`src/rtl/imem_loader.sv`:
```
// imem_loader: byte-stream program loader that fills instruction RAM and gates core reset
// Ports:
//   clk, rst_n           clock, asynchronous active-low reset
//   start                begins a load session when not busy
//   byte_valid/byte_data input byte stream, handshaked with byte_ready
//   mem_we/addr/wdata    one-cycle write strobe, address and 16-bit word to instruction RAM
//   cpu_rst              holds the core in reset unless the last load completed cleanly
//   busy, done, error    session in progress, last load good (sticky), last load failed (sticky)
module imem_loader #(
  parameter int ADDR_W = 11
) (
  input  logic              clk,
  input  logic              rst_n,
  input  logic              start,
  input  logic              byte_valid,
  input  logic [7:0]        byte_data,
  output logic              byte_ready,
  output logic              mem_we,
  output logic [ADDR_W-1:0] mem_addr,
  output logic [15:0]       mem_wdata,
  output logic              cpu_rst,
  output logic              busy,
  output logic              done,
  output logic              error
);
  localparam logic [2:0] IDLE    = 3'd0;
  localparam logic [2:0] LEN_HI  = 3'd1;
  localparam logic [2:0] LEN_LO  = 3'd2;
  localparam logic [2:0] DATA_HI = 3'd3;
  localparam logic [2:0] DATA_LO = 3'd4;
  localparam logic [2:0] CSUM    = 3'd5;
  localparam logic [2:0] DONE    = 3'd6;
  localparam logic [2:0] ERROR   = 3'd7;
  localparam logic [16:0] MAX_N = 17'(1) << ADDR_W;
  logic [2:0]      state;
  logic [7:0]      len_hi;
  logic [7:0]      hi;
  logic [7:0]      csum;
  logic [ADDR_W:0] len;
  logic [ADDR_W:0] wcnt;
  logic [15:0]     n;
  logic            xfer;
  logic            bad_len;
  assign byte_ready = state >= LEN_HI && state <= CSUM;
  assign busy       = byte_ready;
  assign done       = state == DONE;
  assign error      = state == ERROR;
  assign cpu_rst    = state != DONE;
  assign xfer       = byte_valid && byte_ready;
  assign n          = {len_hi, byte_data};
  assign bad_len    = n == 16'd0 || {1'b0, n} > MAX_N;
  always_ff @(posedge clk or negedge rst_n) begin
    if (!rst_n) begin
      state     <= IDLE;
      len_hi    <= '0;
      hi        <= '0;
      csum      <= '0;
      len       <= '0;
      wcnt      <= '0;
      mem_we    <= 1'b0;
      mem_addr  <= '0;
      mem_wdata <= '0;
    end else begin
      mem_we <= 1'b0;
      // saturate so the final word of a full-capacity load leaves the address at the top
      if (mem_we && mem_addr != '1) mem_addr <= mem_addr + ADDR_W'(1);
      case (state)
        IDLE, DONE, ERROR: if (start) begin
          state    <= LEN_HI;
          mem_addr <= '0;
          wcnt     <= '0;
          csum     <= '0;
        end
        LEN_HI: if (xfer) begin
          len_hi <= byte_data;
          state  <= LEN_LO;
        end
        LEN_LO: if (xfer) begin
          len   <= n[ADDR_W:0];
          state <= bad_len ? ERROR : DATA_HI;
        end
        DATA_HI: if (xfer) begin
          hi    <= byte_data;
          csum  <= csum ^ byte_data;
          state <= DATA_LO;
        end
        DATA_LO: if (xfer) begin
          mem_we    <= 1'b1;
          mem_wdata <= {hi, byte_data};
          csum      <= csum ^ byte_data;
          wcnt      <= wcnt + (ADDR_W+1)'(1);
          state     <= wcnt + (ADDR_W+1)'(1) == len ? CSUM : DATA_HI;
        end
        CSUM: if (xfer) state <= byte_data == csum ? DONE : ERROR;
        default: state <= IDLE;
      endcase
    end
  end
endmodule

```
`config.mk`:
```
export PLATFORM = ihp-sg13g2
export DESIGN_NAME = imem_loader
export DESIGN_NICKNAME = d
export VERILOG_FILES = /design/src/rtl/imem_loader.sv
export SDC_FILE = /design/constraint.sdc
export NUM_CORES = 1
export LEC_CHECK = 0
export ABC_AREA = 1
export BUFFER_PORTS_ARGS = -buffer_cell sg13g2_buf_4
export CORE_AREA = 20 20 133 136
export DETAILED_ROUTE_END_ITERATION = 16
export DIE_AREA = 0 0 153 156
export PLACE_DENSITY = 0.77
export SLEW_MARGIN = 20
export SYNTH_ARGS = -nofsm -noshare
export SYNTH_HDL_FRONTEND = slang
export SYNTH_SLANG_ARGS = --single-unit
```
`constraint.sdc`:
```
create_clock -name clk -period 3.85 [get_ports clk]
set_input_delay 0.1925 -clock clk [delete_from_list [all_inputs] [get_ports clk]]
set_output_delay 0.1925 -clock clk [all_outputs]
set_load 0.01 [all_outputs]
```
**Yosys cells after proc, flatten, opt, wreduce, memory -nomap -nowiden**

Cells that the tools add are included.

- Latch bits: 0
- Bits in registers: 79
- Input bits: 12
- Bits in read-only memories: 0
- Output and inout bits: 33
- Memories kept: 0
- Bits in writable memories: 0

- Divide/modulo/power cells: 0
- $mul: 0
- $lt $le $gt $ge: 3
- Add/subtract/negate cells: 2
- Reductions and logical operators: 17
- Mux-type cells: 21
- Shifts and indexed selects: 0
- Equal/unequal tests: 18
- Bitwise operators: 1

Operator list:

| cell | count |
|---|---|
| two-way mux 11 bit | 3 |
| two-way mux 12 bit | 2 |
| two-way mux 3 bit | 8 |
| one-hot mux 12 bit (2 select lines) | 1 |
| one-hot mux 3 bit (6 select lines) | 1 |
| > comparator 16 x 12 -> 1 bit, second input constant | 1 |
| zero test 16 bit | 1 |
| two-way mux 8 bit | 2 |
| one-hot mux 8 bit (2 select lines) | 1 |
| adder 12 x 1 -> 12 bit, second input constant | 1 |
| == test 12 bit | 1 |
| == test 3 bit, second input constant | 4 |
| != test 2 bit, second input constant | 6 |
| adder 11 x 1 -> 11 bit, second input constant | 1 |
| != test 11 bit, second input constant | 1 |
| == test 8 bit | 1 |
| AND reduction 2 bit | 4 |
| XOR 8 bit | 1 |
| == test 3 x 2 -> 1 bit, second input constant | 2 |
| AND reduction 3 bit | 2 |
| AND reduction 6 bit | 1 |
| nonzero test 2 bit | 2 |
| == test 3 x 1 -> 1 bit, second input constant | 1 |
| >= comparator 3 x 1 -> 1 bit, second input constant | 1 |
| other kinds (9) | 13 |

**Longest topological paths before layout**

Gate-level depths: netlist of the first run.

- Depth after elaboration: 5
- Mapped depth: 17
- Mapped depth without buffers: 16

**Least setup slack after synthesis of the first run**

No wires, ideal clock.

- Path kind: reg2reg
- Start: reg wcnt[0]
- End: reg state[2]
- Path buffers: 1
- Setup slack: 2.434 ns
- Cell stages (with the launch flop): 12
- Data required time: 3.727 ns
- Library setup time: 0.123 ns
- Period minus slack after synthesis: 1.416 ns
- Arrival: 1.293 ns
- Path through: dfrbpq_1 > buf_8 > nand2_2 > nor3_2 > nand4_1 > nor3_2 > nand3_1 > nand2_2 > xnor2_1 > nor2b_1 > nand3_1 > a21oi_1

- Word-level cells in the longest chain between the ends: 5

Ends and longest elaborated chain:

| item | RTL line | text |
|---|---|---|
| start, declared | 40 | `logic [ADDR_W:0] wcnt;` |
| start signal, assigned | 91 | `wcnt <= wcnt + (ADDR_W+1)'(1);` |
| adder 12 x 1 -> 12 bit | 92 | `state <= wcnt + (ADDR_W+1)'(1) == len ? CSUM : DATA_HI;` |
| == test 12 bit | 92 |  |
| two-way mux 3 bit | 92 |  |
| two-way mux 3 bit | 87 | `DATA_LO: if (xfer) begin` |
| one-hot mux 3 bit (6 select lines) | 67 | `case (state)` |
| end signal, assigned | 80 | `state <= bad_len ? ERROR : DATA_HI;` |
| end signal, assigned | 92 |  |
| end signal, assigned | 94 | `CSUM: if (xfer) state <= byte_data == csum ? DONE : ERROR;` |
| end, declared | 35 | `logic [2:0] state;` |

Every way passes these cells. The select of a mux whose other input is x is not followed.
A chain may end at the register's enable or synchronous reset.

**Worst setup path in the final report of the first run**

- Start: reg state[0]
- End: reg csum[5]

- Word-level cells in the longest chain between the ends: 5
- Elaborated cells on any way between the ends: 16
- Those cells by class: order compare (2); eq/ne (6); mux (1); reduce/logical (7)

Ends and longest elaborated chain:

| item | RTL line | text |
|---|---|---|
| >= comparator 3 x 1 -> 1 bit / less-or-equal comparator 3 bit (equally long branches) | 44 | `assign byte_ready = state >= LEN_HI && state <= CSUM;` |
| logical AND 1 bit | 44 |  |
| logical AND 1 bit | 49 | `assign xfer = byte_valid && byte_ready;` |
| != test 2 x 1 -> 1 bit (no source line) | n/a |  |
| AND reduction 3 bit (no source line) | n/a |  |
| end signal, assigned | 84 | `csum <= csum ^ byte_data;` |
| end signal, assigned | 90 | `csum <= csum ^ byte_data;` |
| end, declared | 38 | `logic [7:0] csum;` |

Several ways; a longest one is shown, not always the timed one.

==> impl_metrics.csv, run 1 <==
group,metric,value,unit
clock_network,postCtsSetupRepairBufs,0,
worst_setup_path,worstPathCellList,"inv_1, nor2_1, inv_1, nand2_1, nor2_1, a21oi_1, nor2_1, buf_1, buf_1, nand3_1, o21ai_1",
outcome,failed_checks,"fanout limit",
yosys,syn_inst,430,
yosys,syn-cell-area,6860,um^2
floorplan,dieArea,23900,um^2
timing,fmax,510,MHz
route,viasPerCell,5.89,
floorplan,die_w,153,um
placement,hpwlAfterDp,8.95,mm
final_layout,final_layout_size_suffix_gt1_share,12.8,%
worst_setup_path,endpoint_kind,"flip-flop",
yosys,synthTopCellsByArea,"dfrbpq_1 56%, nand2_1 8.0%, o21ai_1 6.1%",
yosys,syn_nets,442,
route,firstDrtPassIters,4,
timing,setup_tns,0,ps
yosys,yosysMostFrequentCell,"dfrbpq_1",
timing,slew_viol_final,0,
worst_setup_path,crit_fanout,8,
yosys,synth_ff_type,"dfrbpq_1",
power,p_int,2.14,mW
power,power_density,358,nW/um^2
yosys,synth_cell_type_count,20,
yosys,yosys-top-cells-count,"79 x dfrbpq_1, 76 x nand2_1, 56 x inv_1",
route,metal4_length,309,um
timing,finalSetupViolations,0,
route,ant_nets,0,
route,routed_wl,11.5,mm
power,p_seq_share,56.8,%
clock_network,numCtsBuffers,17,
route,wl_per_cell,22.7,um
worst_setup_path,crit_slowest_cell,"nor2_1",
final_layout,synthToLayoutAreaGrowth,16.3,%
global_route,grt_usage,6.84,%
worst_setup_path,criticalPathCategory,"flip-flop to flip-flop",
floorplan,io_pins,45,
global_route,grt_pass1_wl,18.6,mm
final_layout,antenna_cells,0,
route,drc,0,
yosys,synth_area_per_cell,16.0,um^2
timing,drv_fanout,1,
global_route,antenna_found_initial,0,
outcome,status,"finished, violations left",
worst_setup_path,critPathMaxStageDelay,280,ps
clock_network,cts_tree,"done",
power,max-vdd-ir-drop,4010,uV
timing,fin_crit,1960,ps
floorplan,coreArea,12400,um^2
timing,tightest_slew,318,ps
timing,rsz0062_at_grt,"false",
worst_setup_path,timing.rr.start,"state[0]",
placement,gp_congestion,0.531,
route,top_layer,"Metal4",
job,maxCapViolations,0,
power,p_sw_share,25.2,%
timing,relSlewSlack,87.3,%
power,p_comb_share,25.0,%
worst_setup_path,crit_path_start_kind,"flip-flop",
power,clockPowerShare,18.2,%
clock_network,htreeDepth,4,
worst_setup_path,worstPathRequired,4050,ps
worst_setup_path,path_buf_inv,4,
floorplan,row_count,29,
worst_setup_path,ff2ff_path_depth,11,
clock_network,clk_latency,330,ps
floorplan,taps,0,
yosys,yosysTopAreaCellShare,56.4,%
clock_network,postCtsHoldBufs,0,
global_route,grt-ovfl-total,0,
clock_network,cts_buffer_depth,2,
global_route,first_global_vias,2952,
worst_setup_path,regToRegSetupSlack,1890,ps
yosys,yosysTopAreaCell,"dfrbpq_1",
route,metal3_length,4.90,mm
yosys,synth_warnings,1,
timing,finClkSkew,3.58,ps
route,drt_iter0_drc,159,
power,netSwitchingPower,0.719,mW
worst_setup_path,r2r_end,"csum[5]",
final_layout,fin_nets,519,
global_route,grt_start_max_net_pins,17,
route,wl_metal2,6.28,mm
worst_setup_path,arrival,2160,ps
placement,portBuffers,44,
clock_network,path_clk_slew,30,ps
route,vias,2982,
floorplan,initial_utilization,55.5,%
floorplan,die_y,156,um
clock_network,clock-sinks,79,
timing,period_share,50.9,%
worst_hold_path,hold_path.class,"input pin to asynchronous set/reset pin",
yosys,seq_area_frac_synth,56.4,%
timing,finalHoldViolCount,0,
yosys,ys_ff_latch,79,
clock_network,cts_root_buffer,"buf_4",
power,p_leak,326,nW
worst_setup_path,crit_top_cell,"nor2_1",
worst_setup_path,critPathTopFamily,"simple AND/OR/NAND/NOR gates",
clock_network,ctsResizeCount,0,
final_layout,final_util,64.6,%
worst reg2reg max path, stage delays in order, from the launching register on:
cell and delay [ps]:
dfrbpq_1 220, inv_1 120, nor2_1 80, inv_1 80
nand2_1 170, nor2_1 270, a21oi_1 120, nor2_1 280
buf_1 180, buf_1 150, nand3_1 100, o21ai_1 60
power groups by stage:
stage	Sequential, mW	Combinational [mW]	Clock (mW)
2_1_floorplan	1.61	0.432	0
3_5_place_dp	1.63	0.719	0
5_1_grt	1.65	0.799	0.556
4_1_cts	1.62	0.723	0.529
3_3_place_gp	1.62	0.694	0
6_report	1.62	0.715	0.519
layout by cell type, fill, tap and decap left out:
master    instances
nand4_1           6
mux2_1            9
and2_1            1
buf_4            45
dfrbpq_1         79
xor2_1           10
inv_1            57
nor2b_1           3
nand3_1          31
o21ai_1          46
nor3_1           18
nor4_1            5
buf_8            16
buf_1            29
nand2_1          76
xnor2_1          11
nor2_1           40
a21oi_1          16
nand2_2           2
nor3_2            2
nand2b_1          4
how the worst max path moves through the flow:
stage | start | end | slack (ps) | cells past startpoint
finish | state[0] | csum[5] | 1890 | 11
global route | state[0] | csum[6] | 1710 | 11
CTS | state[0] | csum[5] | 1920 | 11
detailed placement | state[0] | csum[5] | 1940 | 11
global placement | state[0] | csum[5] | 2130 | 11
floorplan | wcnt[0] | state[2] | 2430 | 11
sequential cells by signal (all words and copies together) (netlist names), 3 cells and up:
register,flops
mem_addr,11
csum,8
len,12
len_hi,8
hi,8
state,3
mem_wdata,16
wcnt,12
cell families (layout without fill, tap and decap cells):
logic type	count (synthesis)	after routing	synth area share [%]
compound gates	62	62	8.19
xor+xnor	21	21	4.44
buf+inv	71	147	6.26
flops	79	79	56.4
mux	9	9	2.38
simple gates	188	188	22.3
stage by stage:
stage,instances,instance area (um^2),worst slack [ps],hold WS (ps),power [mW]
6_report,506,7990,1890,55.8,2.86
2_1_floorplan,430,6860,2430,268,2.04
4_1_cts,506,7990,1920,45.0,2.88
3_5_place_dp,488,7590,1940,285,2.35
3_3_place_gp,488,7590,2130,279,2.32
5_1_grt,506,7990,1710,28.4,3.00
layout make-up:
class,count,area (um^2)
multi-input cells,280,2560
inverters,56,305
clock inverters,1,5.44
clock buffers,17,392
fillers,594,4380
flip-flops and latches,79,3870
repair buffers,73,849
per-layer routing:
| layer | vias to the layer above | global-route usage, % |
|---|---|---|
| Metal1 | 1609 | - |
| Metal2 | 1324 | 18.3 |
| Metal5 | - | 0 |
| Metal3 | 49 | 10.2 |
| Metal4 | 0 | 0 |
Note: power is estimated with default switching activity, not from simulation.
==> run 2: changes to the inputs <==
CORE_AREA = 20 20 136 139   (was 20 20 133 136)
DIE_AREA = 0 0 156 159   (was 0 0 153 156)
clock period = 1.79 ns   (was 3.85 ns; I/O delays follow)
==> run 2 against run 1 <==
Effect of this change: the flow still finishes with violations (fanout limit); sequential power is 110% higher; register-to-register slack lost 1700 ps; cell count up 1.4%; die area rose by 3.9%; sequential share of layout area is 0.37 points lower; first-iteration DRC count rose by 13%; via count up 1.6%; largest power group unchanged.
==> impl_metrics.csv, run 2 (synthesized netlist as in run 1, its figures left out) <==
group,metric,value,unit
outcome,status,"finished, violations left",
outcome,failed_checks,"fanout limit",
placement,hpwlAfterDp,9.26,mm
power,p_leak,367,nW
worst_setup_path,arrival,1810,ps
floorplan,row_count,30,
timing,rsz0062_at_grt,"false",
clock_network,cts_buffer_depth,2,
clock_network,clk_latency,330,ps
clock_network,ctsResizeCount,0,
timing,relSlewSlack,88.9,%
global_route,antenna_found_initial,0,
timing,slew_viol_final,0,
final_layout,final_cell_mix,"79 x dfrbpq_1, 76 x nand2_1, 57 x inv_1, 46 x o21ai_1, 45 x buf_4",
final_layout,final_common_cell,"dfrbpq_1",
final_layout,antenna_cells,0,
worst_setup_path,endpoint_kind,"flip-flop",
worst_setup_path,crit_slowest_cell,"dfrbpq_1",
route,wl_per_cell,22.8,um
route,vias,3030,
floorplan,die_w,156,um
clock_network,htreeDepth,4,
job,maxCapViolations,0,
placement,placed_area,7630,um^2
clock_network,cts_tree,"done",
timing,finClkSkew,4.17,ps
clock_network,cts_root_buffer,"buf_4",
final_layout,reg.largest.list,"mem_wdata: 16 flops, len: 12 flops, wcnt: 12 flops",
route,viasPerCell,5.91,
clock_network,postCtsSetupRepairBufs,0,
worst_hold_path,hold_end,"csum[3]",
floorplan,die_y,159,um
placement,place_ws,181,ps
route,routed_wl,11.7,mm
power,max-vdd-ir-drop,6960,uV
worst_setup_path,crit_fanout,6,
global_route,grt_start_max_net_pins,17,
final_layout,final_area,8050,um^2
timing,setup_slack,188,ps
timing,tightest_slew,277,ps
worst_setup_path,criticalPathCategory,"flip-flop to flip-flop",
worst_setup_path,timing.rr.start,"wcnt[1]",
route,firstDrtPassIters,4,
timing,finalHoldViolCount,0,
final_layout,largest_register_ffs,16,
route,drt_iter0_drc,179,
timing,fin_crit,1600,ps
final_layout,synthToLayoutAreaGrowth,17.2,%
clock_network,path_clk_slew,30,ps
route,drc,0,
global_route,grt_pass1_wl,19.0,mm
route,ant_nets,0,
worst_hold_path,hold_path.class,"input pin to flip-flop",
timing,period_share,89.5,%
worst_setup_path,worstPathCellList,"nand2_2, nor3_2, nand4_1, nor3_2, nand3_1, nand2_2, xnor2_1, nor2b_1, nand3_1, a21oi_1",
clock_network,numCtsBuffers,17,
global_route,grt_usage,6.73,%
worst_setup_path,ff2ff_path_depth,10,
timing,finalSetupViolations,0,
worst_setup_path,critPathMaxStageDelay,250,ps
timing,fmax,624,MHz
floorplan,coreArea,13100,um^2
worst_hold_path,min_path_cells,4,
worst_setup_path,r2r_end,"state[2]",
placement,gp_congestion,0.519,
placement,portBuffers,44,
worst_hold_path,min_from,"byte_data[3]",
final_layout,final_layout_size_suffix_gt1_share,12.9,%
final_layout,fin_nets,526,
clock_network,clock-sinks,79,
timing,setup_tns,0,ps
worst_setup_path,crit_path_start_kind,"flip-flop",
floorplan,taps,0,
floorplan,io_pins,45,
final_layout,top_register,"mem_wdata",
power,power_density,766,nW/um^2
power,p_total,6.16,mW
floorplan,dieArea,24800,um^2
global_route,grt-ovfl-total,0,
worst_setup_path,worstPathRequired,2000,ps
global_route,first_global_vias,3071,
worst_setup_path,regToRegSetupSlack,190,ps
final_layout,fillers,678,
timing,drv_fanout,1,
floorplan,initial_utilization,52.3,%
run 2: changes by cell type in the layout (fill, tap and decap cells not counted), sizes merged:
cell         change
dlygate4sd3      +1
buf              +6
run 2: metal layers:
layer	share of wire (%)	routed length (um)	vias to the layer above	global-route usage, %
Metal5	0	0	-	0
Metal4	2.1	248	0	0
Metal3	42	4960	58	10.4
Metal2	56	6500	1343	17.2
Metal1	-	-	1629	-
run 2: power breakdown:
group,total [mW],switching (mW),internal (mW)
Clock,1.10,0.427,0.674
Sequential,3.48,0.256,3.23
Combinational,1.58,0.860,0.717
Total,6.16,1.54,4.62
run 2: through the flow:
step	hold slack, ps	util [%]	instances
finish	24.4	61.3	513
global route	12.5	61.3	513
CTS	13.3	61.3	513
detailed placement	281	58.2	494
global placement	278	58.2	494
floorplan	187	-	430
run 2: worst max path at each step:
stage / startpoint / to / depth (start not counted)
after floorplan: wcnt[0] / state[2] / 11
after global placement: wcnt[1] / state[2] / 10
after detailed placement: wcnt[1] / state[2] / 10
after CTS: wcnt[1] / state[2] / 10
after global routing: wcnt[1] / state[2] / 10
final: wcnt[1] / state[2] / 10
run 2: worst max-delay path: cells and delay by family, from the launching register on:
family           cells  cell delay [ps]
flip-flops           1              250
AND/OR/NAND/NOR      8             1050
XOR/XNOR             1              100
AO/OA/AOI/OAI        1               80
run 2: layout make-up:
cell class | count | area [um^2] | share of cell area, %
Sequential cell | 79 | 3870 | 48.1
Multi-Input combinational cell | 280 | 2560 | 31.9
Timing Repair Buffer | 80 | 911 | 11.3
Clock buffer | 17 | 392 | 4.87
Inverter | 56 | 305 | 3.79
Clock inverter | 1 | 5.44 | 0.0676
run 2: what timing repair did:
item	4_1_cts	5_1_grt
hold buffers	1	0
endpoints found under the hold margin	2	0
setup endpoints to repair	0	0
==> run 3: changes to the inputs <==
ABC_AREA = not set   (was 1)
CORE_AREA = 20 20 138 141   (was 20 20 136 139)
DIE_AREA = 0 0 158 161   (was 0 0 156 159)
PLACE_DENSITY = 0.76   (was 0.77)
SKIP_LAST_GASP = 1   (was not set)
clock period = 1.5 ns   (was 1.79 ns; I/O delays follow)
==> run 3 against run 2 <==
Effect of this change: the flow still finishes with violations (fanout limit); clock skew increased by 6.4 ps; cell area rose by 7.2%; worst setup slack got worse by 79 ps; wire length increased by 9.7%; sequential share of layout area fell by 3.2 points; via count grew 3.6%; hold slack worse by 4.8 ps; sequential cell count unchanged; utilization increased by 1.3 points; combinational power increased by 25%.
==> impl_metrics.csv, run 3 <==
group,metric,value,unit
final_layout,largest_register_ffs,16,
floorplan,die_y,161,um
clock_network,cts_root_buffer,"buf_4",
floorplan,row_count,31,
route,viasPerCell,6.47,
power,p_leak,385,nW
yosys,synth_warnings,1,
timing,setup_slack,109,ps
final_layout,final_cells,485,
route,vias,3140,
clock_network,htreeDepth,4,
floorplan,io_pins,45,
global_route,grt_usage,7.10,%
worst_setup_path,regToRegSetupSlack,110,ps
yosys,syn_nets,417,
timing,tightest_slew,295,ps
power,netSwitchingPower,1.77,mW
route,firstDrtPassIters,4,
placement,portBuffers,44,
power,p_comb_share,26.0,%
clock_network,cts_buffer_depth,2,
clock_network,numCtsBuffers,17,
final_layout,fin_nets,498,
timing,relSlewSlack,88.2,%
power,p_int,5.80,mW
global_route,grt-ovfl-total,0,
power,power_density,878,nW/um^2
yosys,synth_area_per_cell,18.5,um^2
clock_network,clk_latency,340,ps
worst_hold_path,hold_path.class,"input pin to flip-flop",
yosys,yosys-top-cells-count,"79 x dfrbpq_1, 47 x mux2_1, 39 x o21ai_1",
timing,finalHoldViolCount,0,
clock_network,cts_tree,"done",
clock_network,path_clk_slew,30,ps
yosys,seq_area_frac_synth,51.7,%
power,max-vdd-ir-drop,7000,uV
job,maxCapViolations,0,
yosys,syn-cell-area,7480,um^2
floorplan,dieArea,25400,um^2
timing,slew_viol_final,0,
floorplan,taps,0,
floorplan,initial_utilization,54.3,%
final_layout,reg.largest.list,"mem_wdata: 16 flops, len: 12 flops, wcnt: 12 flops",
final_layout,final_layout_size_suffix_gt1_share,14.4,%
timing,period_share,92.7,%
global_route,antenna_found_initial,0,
timing,setup_tns,0,ps
yosys,syn_inst,405,
yosys,yosysMostFrequentCell,"dfrbpq_1",
placement,dp_cells,456,
timing,fin_crit,1390,ps
route,drc,0,
global_route,grt_start_max_net_pins,17,
worst_setup_path,endpoint_kind,"flip-flop",
yosys,yosysTopAreaCell,"dfrbpq_1",
route,wl_metal2,7.22,mm
worst_setup_path,criticalPathCategory,"flip-flop to flip-flop",
timing,finClkSkew,10.5,ps
power,clockPowerShare,17.6,%
placement,gp_congestion,0.508,
route,ant_nets,0,
route,metal3_length,5.40,mm
final_layout,top_register,"mem_wdata",
power,p_sw_share,23.4,%
timing,drv_fanout,1,
outcome,status,"finished, violations left",
yosys,synth_cell_type_count,31,
placement,placed_area,8060,um^2
route,routed_wl,12.8,mm
clock_network,clock-sinks,79,
placement,hpwlAfterDp,9.53,mm
route,metal4_length,216,um
placement,place_ws,78.4,ps
yosys,ys_ff_latch,79,
worst_setup_path,crit_path_start_kind,"flip-flop",
route,wl_per_cell,26.5,um
worst_setup_path,crit_fanout,5,
power,p_seq_share,56.4,%
timing,fmax,719,MHz
floorplan,coreArea,13800,um^2
worst_setup_path,arrival,1590,ps
worst_setup_path,worstPathRequired,1700,ps
global_route,first_global_vias,3180,
final_layout,final_cell_mix,"79 x dfrbpq_1, 47 x mux2_1, 45 x buf_4, 39 x o21ai_1, 38 x buf_1",
final_layout,final_common_cell,"dfrbpq_1",
outcome,failed_checks,"fanout limit",
final_layout,final_area,8630,um^2
route,drt_iter0_drc,146,
global_route,grt_pass1_wl,20.4,mm
yosys,synthTopCellsByArea,"dfrbpq_1 52%, mux2_1 11%, o21ai_1 4.7%",
yosys,synth_ff_type,"dfrbpq_1",
final_layout,synthToLayoutAreaGrowth,15.2,%
final_layout,antenna_cells,0,
floorplan,die_w,158,um
yosys,yosysTopAreaCellShare,51.7,%
timing,finalSetupViolations,0,
==> run 3: cell types whose count changed in the layout (fill, tap and decap cells not counted), moves of 6 or more <==
| cell | change |
|---|---|
| inv_1 | -40 |
| nor2_1 | -6 |
| nand3_1 | -19 |
| o21ai_1 | -7 |
| mux2_1 | +38 |
| nor3_1 | -10 |
| a21o_1 | +7 |
| nand2_1 | -60 |
| nor2b_1 | +8 |
| dlygate4sd3_1 | +8 |
| nand2b_1 | +10 |
==> run 3: routing by layer <==
metal | part of all wire, % | track usage [%]
Metal5 | 0 | 0
Metal3 | 42 | 10.9
Metal4 | 1.7 | 0.0354
Metal2 | 56 | 18.2
==> run 3: power groups by stage <==
stage                     logic, mW  registers (mW)  clock network, mW
final                          1.97            4.27               1.34
after global routing           2.16            4.34               1.43
after CTS                      1.97            4.28               1.34
after detailed placement       1.94            4.31                  0
after global placement         1.90            4.28                  0
after floorplan                1.26            4.21                  0
==> run 3: critical path, stage by stage (launching register included) <==
cell	delay (ps)
dfrbpq_1	230
nand3_1	120
buf_1	100
nor3_2	130
mux2_1	190
nor4_1	180
and4_1	220
a221oi_1	80
==> run 3: final cells by class <==
cell class	instances	area, um^2
fillers	663	5150
flip-flops and latches	79	3870
multi-input cells	275	3140
repair buffers	97	1130
clock buffers	17	392
inverters	16	87.1
clock inverters	1	5.44
==> run 3: cells by family after synthesis <==
logic type | after synthesis | share of synthesized area, %
xor+xnor | 27 | 5.24
buf+inv | 51 | 6.42
mux | 47 | 11.4
simple gates | 138 | 16.9
flops | 79 | 51.7
compound gates | 63 | 8.29
==> run 3: what timing repair did <==
item                       CTS  global route
resized for setup            0             2
hold buffers                 8             1
hold endpoints to repair    40             1
setup buffers                0             2
setup endpoints to repair    0             2
==> run 3: worst paths after layout <==
kind,start,depth (start not counted),endpoint
min in group asynchronous,rst_n,2,mem_wdata[1]
worst max-delay path,wcnt[2],7,state[1]
worst min-delay path,byte_valid,4,state[0]
worst min register to register,csum[4],2,csum[4]
worst max register to register,wcnt[2],7,state[1]
max in group asynchronous,rst_n,3,len[5]
==> run 3: stage by stage <==
step | total power, mW | utilization (%) | hold slack (ps)
2_1_floorplan | 5.47 | - | 172
5_1_grt | 7.92 | 62.6 | 12.2
6_report | 7.58 | 62.6 | 19.5
4_1_cts | 7.59 | 62.3 | 6.78
3_5_place_dp | 6.25 | 58.5 | 302
3_3_place_gp | 6.17 | 58.5 | 297
